--- src/rtl/adder_share_sched.sv ---
// Round-robin scheduler sharing one 16-bit adder among NREQ requesters,
// with chained multi-word additions that carry between words.
module adder_share_sched #(
    parameter int NREQ = 4,
    parameter int IDW  = 2
) (
    input  logic              CLK,
    input  logic              RST,
    input  logic [NREQ-1:0]   req_valid,
    input  logic [NREQ*16-1:0] req_a,
    input  logic [NREQ*16-1:0] req_b,
    input  logic [NREQ-1:0]   req_cin,
    input  logic [NREQ-1:0]   req_last,
    output logic [NREQ-1:0]   req_ready,
    output logic [15:0]       add_a,
    output logic [15:0]       add_b,
    output logic              add_cin,
    input  logic [15:0]       add_s,
    input  logic              add_cout,
    output logic              rsp_valid,
    output logic [IDW-1:0]    rsp_id,
    output logic [15:0]       rsp_sum,
    output logic              rsp_cout,
    output logic              rsp_last,
    input  logic              rsp_ready
);

    localparam logic [1:0] IDLE = 2'd0;
    localparam logic [1:0] LOCK = 2'd1;
    localparam logic [1:0] EXEC = 2'd2;
    localparam logic [1:0] RESP = 2'd3;

    logic [1:0]     state;
    logic [IDW-1:0] rr_ptr;
    logic           lock;
    logic           carry_q;
    logic [15:0]    op_a;
    logic [15:0]    op_b;
    logic           op_cin;
    logic [IDW-1:0] id;
    logic           last;

    logic           win_found;
    logic [IDW-1:0] win_id;
    logic [IDW-1:0] sel;
    logic           xfer;

    // Scan downward so the candidate closest to rr_ptr is assigned last and wins.
    always_comb begin
        win_found = 1'b0;
        win_id    = '0;
        for (int k = NREQ - 1; k >= 0; k--) begin
            int j;
            j = int'(rr_ptr) + k;
            if (j >= NREQ) j = j - NREQ;
            if (req_valid[j]) begin
                win_found = 1'b1;
                win_id    = IDW'(j);
            end
        end
    end

    always_comb begin
        req_ready = '0;
        if (!RST) begin
            case (state)
                IDLE: if (win_found) req_ready[win_id] = 1'b1;
                LOCK: if (lock) req_ready[id] = 1'b1;
                default: req_ready = '0;
            endcase
        end
    end

    assign sel       = (state == IDLE) ? win_id : id;
    assign xfer      = |(req_valid & req_ready);
    assign rsp_valid = (state == RESP);
    assign add_a     = (state == EXEC) ? op_a : 16'd0;
    assign add_b     = (state == EXEC) ? op_b : 16'd0;
    assign add_cin   = (state == EXEC) ? op_cin : 1'b0;

    always_ff @(posedge CLK) begin
        if (RST) begin
            state    <= IDLE;
            rr_ptr   <= '0;
            lock     <= 1'b0;
            carry_q  <= 1'b0;
            op_a     <= '0;
            op_b     <= '0;
            op_cin   <= 1'b0;
            id       <= '0;
            last     <= 1'b0;
            rsp_id   <= '0;
            rsp_sum  <= '0;
            rsp_cout <= 1'b0;
            rsp_last <= 1'b0;
        end else begin
            case (state)
                IDLE: begin
                    if (xfer) begin
                        op_a   <= req_a[int'(sel)*16 +: 16];
                        op_b   <= req_b[int'(sel)*16 +: 16];
                        op_cin <= req_cin[sel];
                        id     <= sel;
                        last   <= req_last[sel];
                        state  <= EXEC;
                    end
                end
                LOCK: begin
                    // Continuation words take the carry of the previous word.
                    if (xfer) begin
                        op_a   <= req_a[int'(sel)*16 +: 16];
                        op_b   <= req_b[int'(sel)*16 +: 16];
                        op_cin <= carry_q;
                        last   <= req_last[sel];
                        state  <= EXEC;
                    end
                end
                EXEC: begin
                    rsp_sum  <= add_s;
                    rsp_cout <= add_cout;
                    carry_q  <= add_cout;
                    rsp_id   <= id;
                    rsp_last <= last;
                    state    <= RESP;
                end
                default: begin
                    if (rsp_ready) begin
                        if (last) begin
                            state  <= IDLE;
                            lock   <= 1'b0;
                            rr_ptr <= (id == IDW'(NREQ - 1)) ? '0 : id + 1'b1;
                        end else begin
                            state <= LOCK;
                            lock  <= 1'b1;
                        end
                    end
                end
            endcase
        end
    end

endmodule

--- config.mk ---
export PLATFORM = ihp-sg13g2
export DESIGN_NAME = adder_share_sched
export DESIGN_NICKNAME = d
export VERILOG_FILES = /design/src/rtl/adder_share_sched.sv
export SDC_FILE = /design/constraint.sdc
export NUM_CORES = 1
export LEC_CHECK = 0
export BUFFER_PORTS_ARGS = -buffer_cell sg13g2_buf_4
export CAP_MARGIN = 20
export CORE_UTILIZATION = 53
export DETAILED_ROUTE_END_ITERATION = 8
export PLACE_DENSITY = 0.92
export SYNTH_ARGS = -nofsm -noshare
export SYNTH_HDL_FRONTEND = slang
export SYNTH_SLANG_ARGS = --single-unit
--- constraint.sdc ---
create_clock -name CLK -period 4 [get_ports CLK]
set_input_delay 1.2 -clock CLK [delete_from_list [all_inputs] [get_ports CLK]]
set_output_delay 1.2 -clock CLK [all_outputs]
set_load 0.05 [all_outputs]
==> results of run 1 <==
## Yosys cell counts
library cell	count	area, µm²
a21oi_2	1	14.5
nand2_1	48	348
or2_1	2	18.1
nand2b_1	4	36.3
and4_1	1	14.5
nand2_2	2	21.8
nor2_2	1	10.9
nor3_1	1	9.07
mux2_1	2	36.3
xnor2_1	1	14.5
a21oi_1	31	281
nor3_2	1	16.3
buf_1	19	138
nand2b_2	1	14.5
nor2b_1	6	54.4
nor4_1	3	32.7
buf_4	6	87.1
buf_2	2	18.1
dfrbpq_1	61	2990
and2_1	36	327
o21ai_1	5	45.4
buf_8	15	354
inv_1	11	59.9
a22oi_1	5	54.2
a221oi_1	8	116
buf_16	1	45.4
nand4_1	2	21.8
nand3_1	4	36.3
a21o_2	1	14.5
and2_2	1	10.9
nor2_1	19	138
and3_1	34	432
nor2b_2	2	25.4
mux4_1	34	1300
tiehi	1	7.26
a21o_1	35	445
## cells in the final DEF, fill, tap and decap left out, types with 16 or more instances in the layout
cell        n
buf_4     218
dfrbpq_1   61
tiehi      61
nand2_1    48
buf_1      41
and2_1     36
a21o_1     35
and3_1     34
mux4_1     34
a21oi_1    31
nor2_1     19
buf_8      16
## per-layer routing
metal,part of all wire,GRT usage
Metal5,0,0
Metal4,0.038,0.000575
Metal3,0.45,0.181
Metal2,0.51,0.305
## worst reg2reg max path: cells and delay by family, from the launching register on
family	cells	stage delay [ns]
flops	1	0.18
buf+inv	5	0.89
compound gates	2	0.57
simple gates	2	0.28
## layout make-up
| type | count | area [µm²] | area share |
|---|---|---|---|
| inverters | 11 | 59.9 | 0.00533 |
| clock buffers | 17 | 392 | 0.0349 |
| multi-input cells | 291 | 3880 | 0.346 |
| repair buffers | 259 | 3460 | 0.308 |
| flip-flops and latches | 61 | 2990 | 0.266 |
| tie cells | 61 | 443 | 0.0394 |
| clock inverters | 3 | 16.3 | 0.00145 |
## metrics by stage
stage	area [µm²]	total power, mW	setup slack [ns]	cells	util
after CTS	11200	1.93	0.672	703	0.806
after global routing	11200	1.99	0.584	703	0.806
after floorplan	8020	1.29	0.690	467	-
after detailed placement	10800	1.45	0.675	683	0.777
after global placement	10800	1.43	0.716	683	0.777
final	11200	1.92	0.657	703	0.806
## sequential cells by signal, indices dropped and copies added, names as in the netlist
name	flops
rsp_last	1
state	2
op_cin	1
rsp_id	2
id	2
rr_ptr	2
op_a	16
rsp_sum	16
carry_q	1
last	1
lock	1
op_b	16
## worst paths after layout
kind                           startpoint  slack (ns)                 endpoint
setup reg to reg    state[1]$_SDFFE_PP0P_        1.95     op_a[8]$_SDFFE_PP0P_
hold / removal    rsp_sum[1]$_SDFFE_PP0P_        0.30  rsp_sum[1]$_SDFFE_PP0P_
hold reg to reg   rsp_sum[1]$_SDFFE_PP0P_        0.30  rsp_sum[1]$_SDFFE_PP0P_
setup / recovery             req_valid[2]        0.66             req_ready[3]
## cells by family (layout without fill, tap and decap cells)
group                  after synthesis  after routing
flip-flops                          61             61
AO/OA/AOI/OAI                       86             86
XOR/XNOR                             1              1
AND/OR/NAND/NOR                    168            168
multiplexers                        36             36
buffers and inverters               54            290
other                                1             61
## power breakdown
group          internal [mW]  total, mW  switching, mW
registers              0.915      0.940         0.0251
logic                  0.272      0.505          0.232
clock network          0.303      0.472          0.170
total                   1.49       1.92          0.427
==> results.toml, run 1 <==
[critical_path]
critPathBufInv = 2
start_kind = "primary input"
required_ns = 2.80
worstSetupEndpointType = "output port"
crit_chain = "buf_4, nor2b_1, a221oi_1, or2_1, nor2_1, a22oi_1, nor2_1, buf_4"
crit_family = "simple AND/OR/NAND/NOR gates"
cpMaxStageDelayCell = "or2_1"
cp.depth = 8
reg2reg_depth = 9
critical_path_class = "in2out"
arrival_ns = 2.14
max_stage_delay_ns = 0.16
cp_max_fo = 8

[logic_synthesis]
synth_comb_area_leader = "simple AND/OR/NAND/NOR gates"
synth_compound_area_frac = 0.128
synthesis.area_um2 = 7580
synth_seq_area_share = 0.394
synth.avg_cell_area_um2 = 18.6
synth_cell_types = 36
ys.warnings.count = 1
netlist_instances = 407
synth_seq_cells = 61
synth_mux_area_frac = 0.176
synthSimpleGateAreaFrac = 0.207
synth_xor_area_frac = 0.00191

[drt]
route.detailed.drc = 0
drt_pass1_iterations = 4
wl_metal2_um = 10600
vias = 3990
routed-wl-metal3_um = 9400
drt_wl_total_um = 20800
avgRoutedWirePerCell_um = 29.6
drt_iter0_markers = 242
drtAntennaViolNets = 0
wl_metal4_um = 791
vias_per_cell = 5.68

[floorplan]
fp.dieH_um = 155
die_x_um = 155
io_pins = 218
core_region_area_um2 = 13900
dieArea_um2 = 23900
n_tap_cell = 0
start_util = 0.544
row_count = 31

[grt]
grt.total_usage = 0.118
grt_max_degree = 17
overflow = 0
antenna_found_initial = 0
grt_pass1_vias = 4325
grt_pass1_wl_um = 31300

[cts]
cts-root-buf = "buf_4"
insertion_delay_ns = 0.32
cts_buffers = 17
cts_tree = "built"
path_clk_slew_ns = 0.03
clockBufferDepth = 2
cts_resized = 0
clock_sinks = 61
htreeDepth = 4
cts_hold_buf = 0
cts_setup_buffers = 0

[power]
cellLeakagePower_nw = 283
vdd_drop_max_v = 0.00234
power_density_nw_per_um2 = 171

[timing]
setup_viol = 0
relSlewSlack = 0.788
hold_viol = 0
slew_violations = 0
fin_crit_sh = 0.836
drv_fanout = 1
tns_ns = 0
fin_crit_ns = 3.34
rsz0062_at_grt = "no"
holdWs_ns = 0.302
worst_pin_slew_ns = 0.531
finalClockSkew_ns = 0.00351
fmax_mhz = 299

[placement]
dp_hpwl_um = 17700
gp_congestion = 0.630
portBuffers = 217

[finish]
synthToLayoutAreaGrowth_pct = 48.2
antenna_cells = 0
fillers = 507
drive_above_1_share = 0.349
final_nets = 862

[flow_run]
maxCapViolations = 0

[worst_hold_path]
holdPathStages = 2
worst_hold_path_type = "reg2reg"

[outcome]
outcome = "finished, violations left"
violations = "max-fanout violations"
(Power assumes the default switching activity.)
==> run 2: changes to the inputs <==
CORE_UTILIZATION = 49   (was 53)
PLACE_DENSITY = 0.86   (was 0.92)
clock period = 3.5 ns   (was 4 ns; I/O delays follow)
==> results.toml, run 2 (synthesis gave the netlist of run 1 again) <==
[outcome]
outcome = "finished, violations left"
violations = "max-fanout violations"

[critical_path]
critical_path_class = "in2out"
r2r_slack_ns = 1.57
cp_max_fo = 8
required_ns = 2.45
arrival_ns = 2.00
start_kind = "primary input"
worstSetupEndpointType = "output port"

[floorplan]
core_region_area_um2 = 15000
die_x_um = 159
dieArea_um2 = 25400
n_tap_cell = 0
fp.dieH_um = 159
start_util = 0.506
row_count = 32
io_pins = 218

[drt]
wl_metal4_um = 522
vias_per_cell = 5.58
vias = 3909
drt_pass1_iterations = 4
drt_wl_total_um = 19800
routed-wl-metal3_um = 9420
wl_metal2_um = 9820
drtAntennaViolNets = 0
avgRoutedWirePerCell_um = 28.2
drt_iter0_markers = 265
route.detailed.drc = 0

[placement]
pre_cts_ws_ns = 0.464
gp_congestion = 0.630
place_inst = 680
dp_hpwl_um = 16900
place_area_um2 = 10800
portBuffers = 217

[finish]
layoutNonFillerInstCount = 700
fin_area_um2 = 11200
layout_common_cells = "218 x buf_4, 61 x dfrbpq_1, 61 x tiehi"
final_nets = 859
top_regs = "op_a (16), op_b (16), rsp_sum (16)"
final_common_cell = "buf_4"
synthToLayoutAreaGrowth_pct = 48.0
drive_above_1_share = 0.350
antenna_cells = 0

[cts]
cts-root-buf = "buf_4"
cts_tree = "built"
path_clk_slew_ns = 0.03
cts_setup_buffers = 0
cts_resized = 0
cts_buffers = 17
clockBufferDepth = 2
htreeDepth = 4
clock_sinks = 61
insertion_delay_ns = 0.33
cts_hold_buf = 0

[timing]
fin_ws_ns = 0.451
setup_viol = 0
tns_ns = 0
relSlewSlack = 0.842
worst_pin_slew_ns = 0.396
drv_fanout = 1
rsz0062_at_grt = "no"
fin_crit_ns = 3.05
hold_viol = 0
slew_violations = 0
fin_crit_sh = 0.871
finalClockSkew_ns = 0.00282
fmax_mhz = 328

[grt]
grt_pass1_wl_um = 30200
grt_pass1_vias = 4171
overflow = 0
antenna_found_initial = 0
grt_max_degree = 17
grt.total_usage = 0.106

[power]
cellLeakagePower_nw = 338
power_density_nw_per_um2 = 195
vdd_drop_max_v = 0.00341

[flow_run]
maxCapViolations = 0

[worst_hold_path]
worst_hold_path_type = "reg2reg"
-- run 2: changes by cell type in the layout (fill, tap and decap cells not counted), sizes merged --
| cell | before | now |
|---|---|---|
| buf | 276 | 273 |
-- run 2: per-stage QoR --
stage,utilization,total power [mW],hold slack (ns)
after CTS,0.749,2.19,0.303
after global placement,0.722,1.64,0.287
after global routing,0.749,2.27,0.318
final,0.749,2.18,0.302
after detailed placement,0.722,1.65,0.293
after floorplan,-,1.47,0.283
-- run 2: cell type report --
type / instances / area (µm²)
timing repair buffer: 256 / 3430
multi-input combinational: 291 / 3880
clock inverter: 3 / 16.3
tie: 61 / 443
inverter: 11 / 59.9
sequential: 61 / 2990
fill: 629 / 3760
clock buffer: 17 / 392
-- run 2: final timing paths --
kind	start	endpoint	cells after the start
worst max-delay path	req_valid[2]	req_ready[3]	8
worst min-delay path	rsp_sum[15]$_SDFFE_PP0P_	rsp_sum[15]$_SDFFE_PP0P_	2
worst max register to register	state[1]$_SDFFE_PP0P_	op_b[1]$_SDFFE_PP0P_	9
worst min register to register	rsp_sum[15]$_SDFFE_PP0P_	rsp_sum[15]$_SDFFE_PP0P_	2
-- run 2: power by group --
group / internal, mW / switching (mW) / total, mW
logic: 0.311 / 0.258 / 0.569
clock network: 0.346 / 0.196 / 0.542
registers: 1.05 / 0.0269 / 1.07
-- run 2: routing by layer --
metal   vias up  global-route usage  share of wire
Metal5        -                   0        0.00051
Metal4        2             0.00195          0.026
Metal3      111               0.169           0.48
Metal2     1731               0.264           0.50
Metal1     2065                   -              -
-- run 2: critical path, stage by stage --
cell and delay [ns]:
buf_4 0.09, nor2b_1 0.12, a221oi_1 0.14, or2_1 0.16, nor2_1 0.12, a22oi_1 0.10
nor2_1 0.08, buf_4 0.14
==> run 3: changes to the inputs <==
PLACE_DENSITY = 0.89   (was 0.86)
==> results.toml, run 3 (synthesis gave the netlist of run 1 again) <==
[timing]
fin_crit_sh = 0.886
drv_fanout = 1
relSlewSlack = 0.772
hold_viol = 0
tns_ns = 0
rsz0062_at_grt = "no"
worst_pin_slew_ns = 0.572
slew_violations = 0
holdWs_ns = 0.299
finalClockSkew_ns = 0.00357
fmax_mhz = 322
fin_crit_ns = 3.10
setup_viol = 0

[cts]
cts_setup_buffers = 0
htreeDepth = 4
cts_buffers = 17
cts_tree = "built"
cts_hold_buf = 0
cts-root-buf = "buf_4"
path_clk_slew_ns = 0.03
cts_resized = 0
insertion_delay_ns = 0.33
clockBufferDepth = 2
clock_sinks = 61

[floorplan]
io_pins = 218
die_x_um = 159
n_tap_cell = 0
core_region_area_um2 = 15000
start_util = 0.506
fp.dieH_um = 159
row_count = 32
dieArea_um2 = 25400

[finish]
synthToLayoutAreaGrowth_pct = 48.7
layout_common_cells = "219 x buf_4, 61 x dfrbpq_1, 61 x tiehi"
fin_area_um2 = 11300
final_nets = 866
top_regs = "op_a (16), op_b (16), rsp_sum (16)"
final_common_cell = "buf_4"
drive_above_1_share = 0.349
utilization = 0.753
antenna_cells = 0

[power]
combPwrFrac = 0.264
cellLeakagePower_nw = 331
finalPower_mw = 2.20
p_int_mw = 1.71
swShare = 0.223
pwr-share-seq = 0.488
power_density_nw_per_um2 = 195
vdd_drop_max_v = 0.00235
net-switching-power_mw = 0.490
p_clk_frac = 0.248

[grt]
top_usage_layer = "Metal2"
grt_pass1_vias = 4287
use_metal2 = 0.286
grt.total_usage = 0.110
grt_use_metal4 = 0.00302
antenna_found_initial = 0
grt_use_metal3 = 0.168
grt_max_degree = 17
overflow = 0
grt_pass1_wl_um = 31500

[drt]
drt_pass1_iterations = 4
vias = 4000
drtAntennaViolNets = 0
avgRoutedWirePerCell_um = 29.3
drt_wl_total_um = 20700
vias_per_cell = 5.66
route.detailed.drc = 0
drt_iter0_markers = 313

[placement]
place_area_um2 = 10900
gp_congestion = 0.626
portBuffers = 217
dp_hpwl_um = 17700

[outcome]
violations = "max-fanout violations"
outcome = "finished, violations left"

[critical_path]
cp_max_fo = 8
critical_path_class = "in2out"
worstSetupEndpointType = "output port"
start_kind = "primary input"
required_ns = 2.45
arrival_ns = 2.05

[worst_hold_path]
worst_hold_path_type = "reg2reg"

[flow_run]
maxCapViolations = 0
## run 3: cell types whose count changed in the layout (fill, tap and decap cells not counted)
| cell | previous run | this run |
|---|---|---|
| buf_2 | 1 | 2 |
| buf_4 | 218 | 219 |
| buf_1 | 38 | 43 |
## run 3: area by class of cell
type | count | area [µm²]
clock buffer | 17 | 392
fill | 659 | 3700
timing repair buffer | 263 | 3490
clock inverter | 3 | 16.3
sequential | 61 | 2990
multi-input combinational | 291 | 3880
inverter | 11 | 59.9
tie | 61 | 443
## run 3: through the flow
step / setup WS [ns] / std cells
3_5_place_dp: 0.421 / 687
5_1_grt: 0.307 / 707
3_3_place_gp: 0.513 / 687
2_1_floorplan: 0.490 / 467
6_report: 0.399 / 707
4_1_cts: 0.421 / 707
## run 3: critical path, cell delays in order
cell and delay (ns):
buf_4 0.09, nor2b_1 0.12, a221oi_1 0.14, or2_1 0.16, nor2_1 0.14, a22oi_1 0.13
nor2_1 0.08, buf_4 0.14
## run 3: per-layer routing
| layer | vias up | wire length [µm] |
|---|---|---|
| Metal1 | 2075 | - |
| Metal2 | 1799 | 10800 |
| Metal3 | 126 | 9270 |
| Metal4 | 0 | 641 |
| Metal5 | - | 0 |
## run 3: power groups by stage
stage,sequential (mW),clock (mW),combinational [mW]
2_1_floorplan,1.10,0,0.379
3_3_place_gp,1.08,0,0.562
6_report,1.07,0.544,0.580
3_5_place_dp,1.08,0,0.578
5_1_grt,1.08,0.585,0.620
4_1_cts,1.07,0.555,0.580
## run 3: final timing paths
kind	from	endpoint	slack (ns)	depth (start not counted)
min	rsp_sum[15]$_SDFFE_PP0P_	rsp_sum[15]$_SDFFE_PP0P_	0.30	2
max	req_valid[2]	req_ready[2]	0.40	8
max reg2reg	state[1]$_SDFFE_PP0P_	op_a[14]$_SDFFE_PP0P_	1.40	8
min reg2reg	rsp_sum[15]$_SDFFE_PP0P_	rsp_sum[15]$_SDFFE_PP0P_	0.30	2
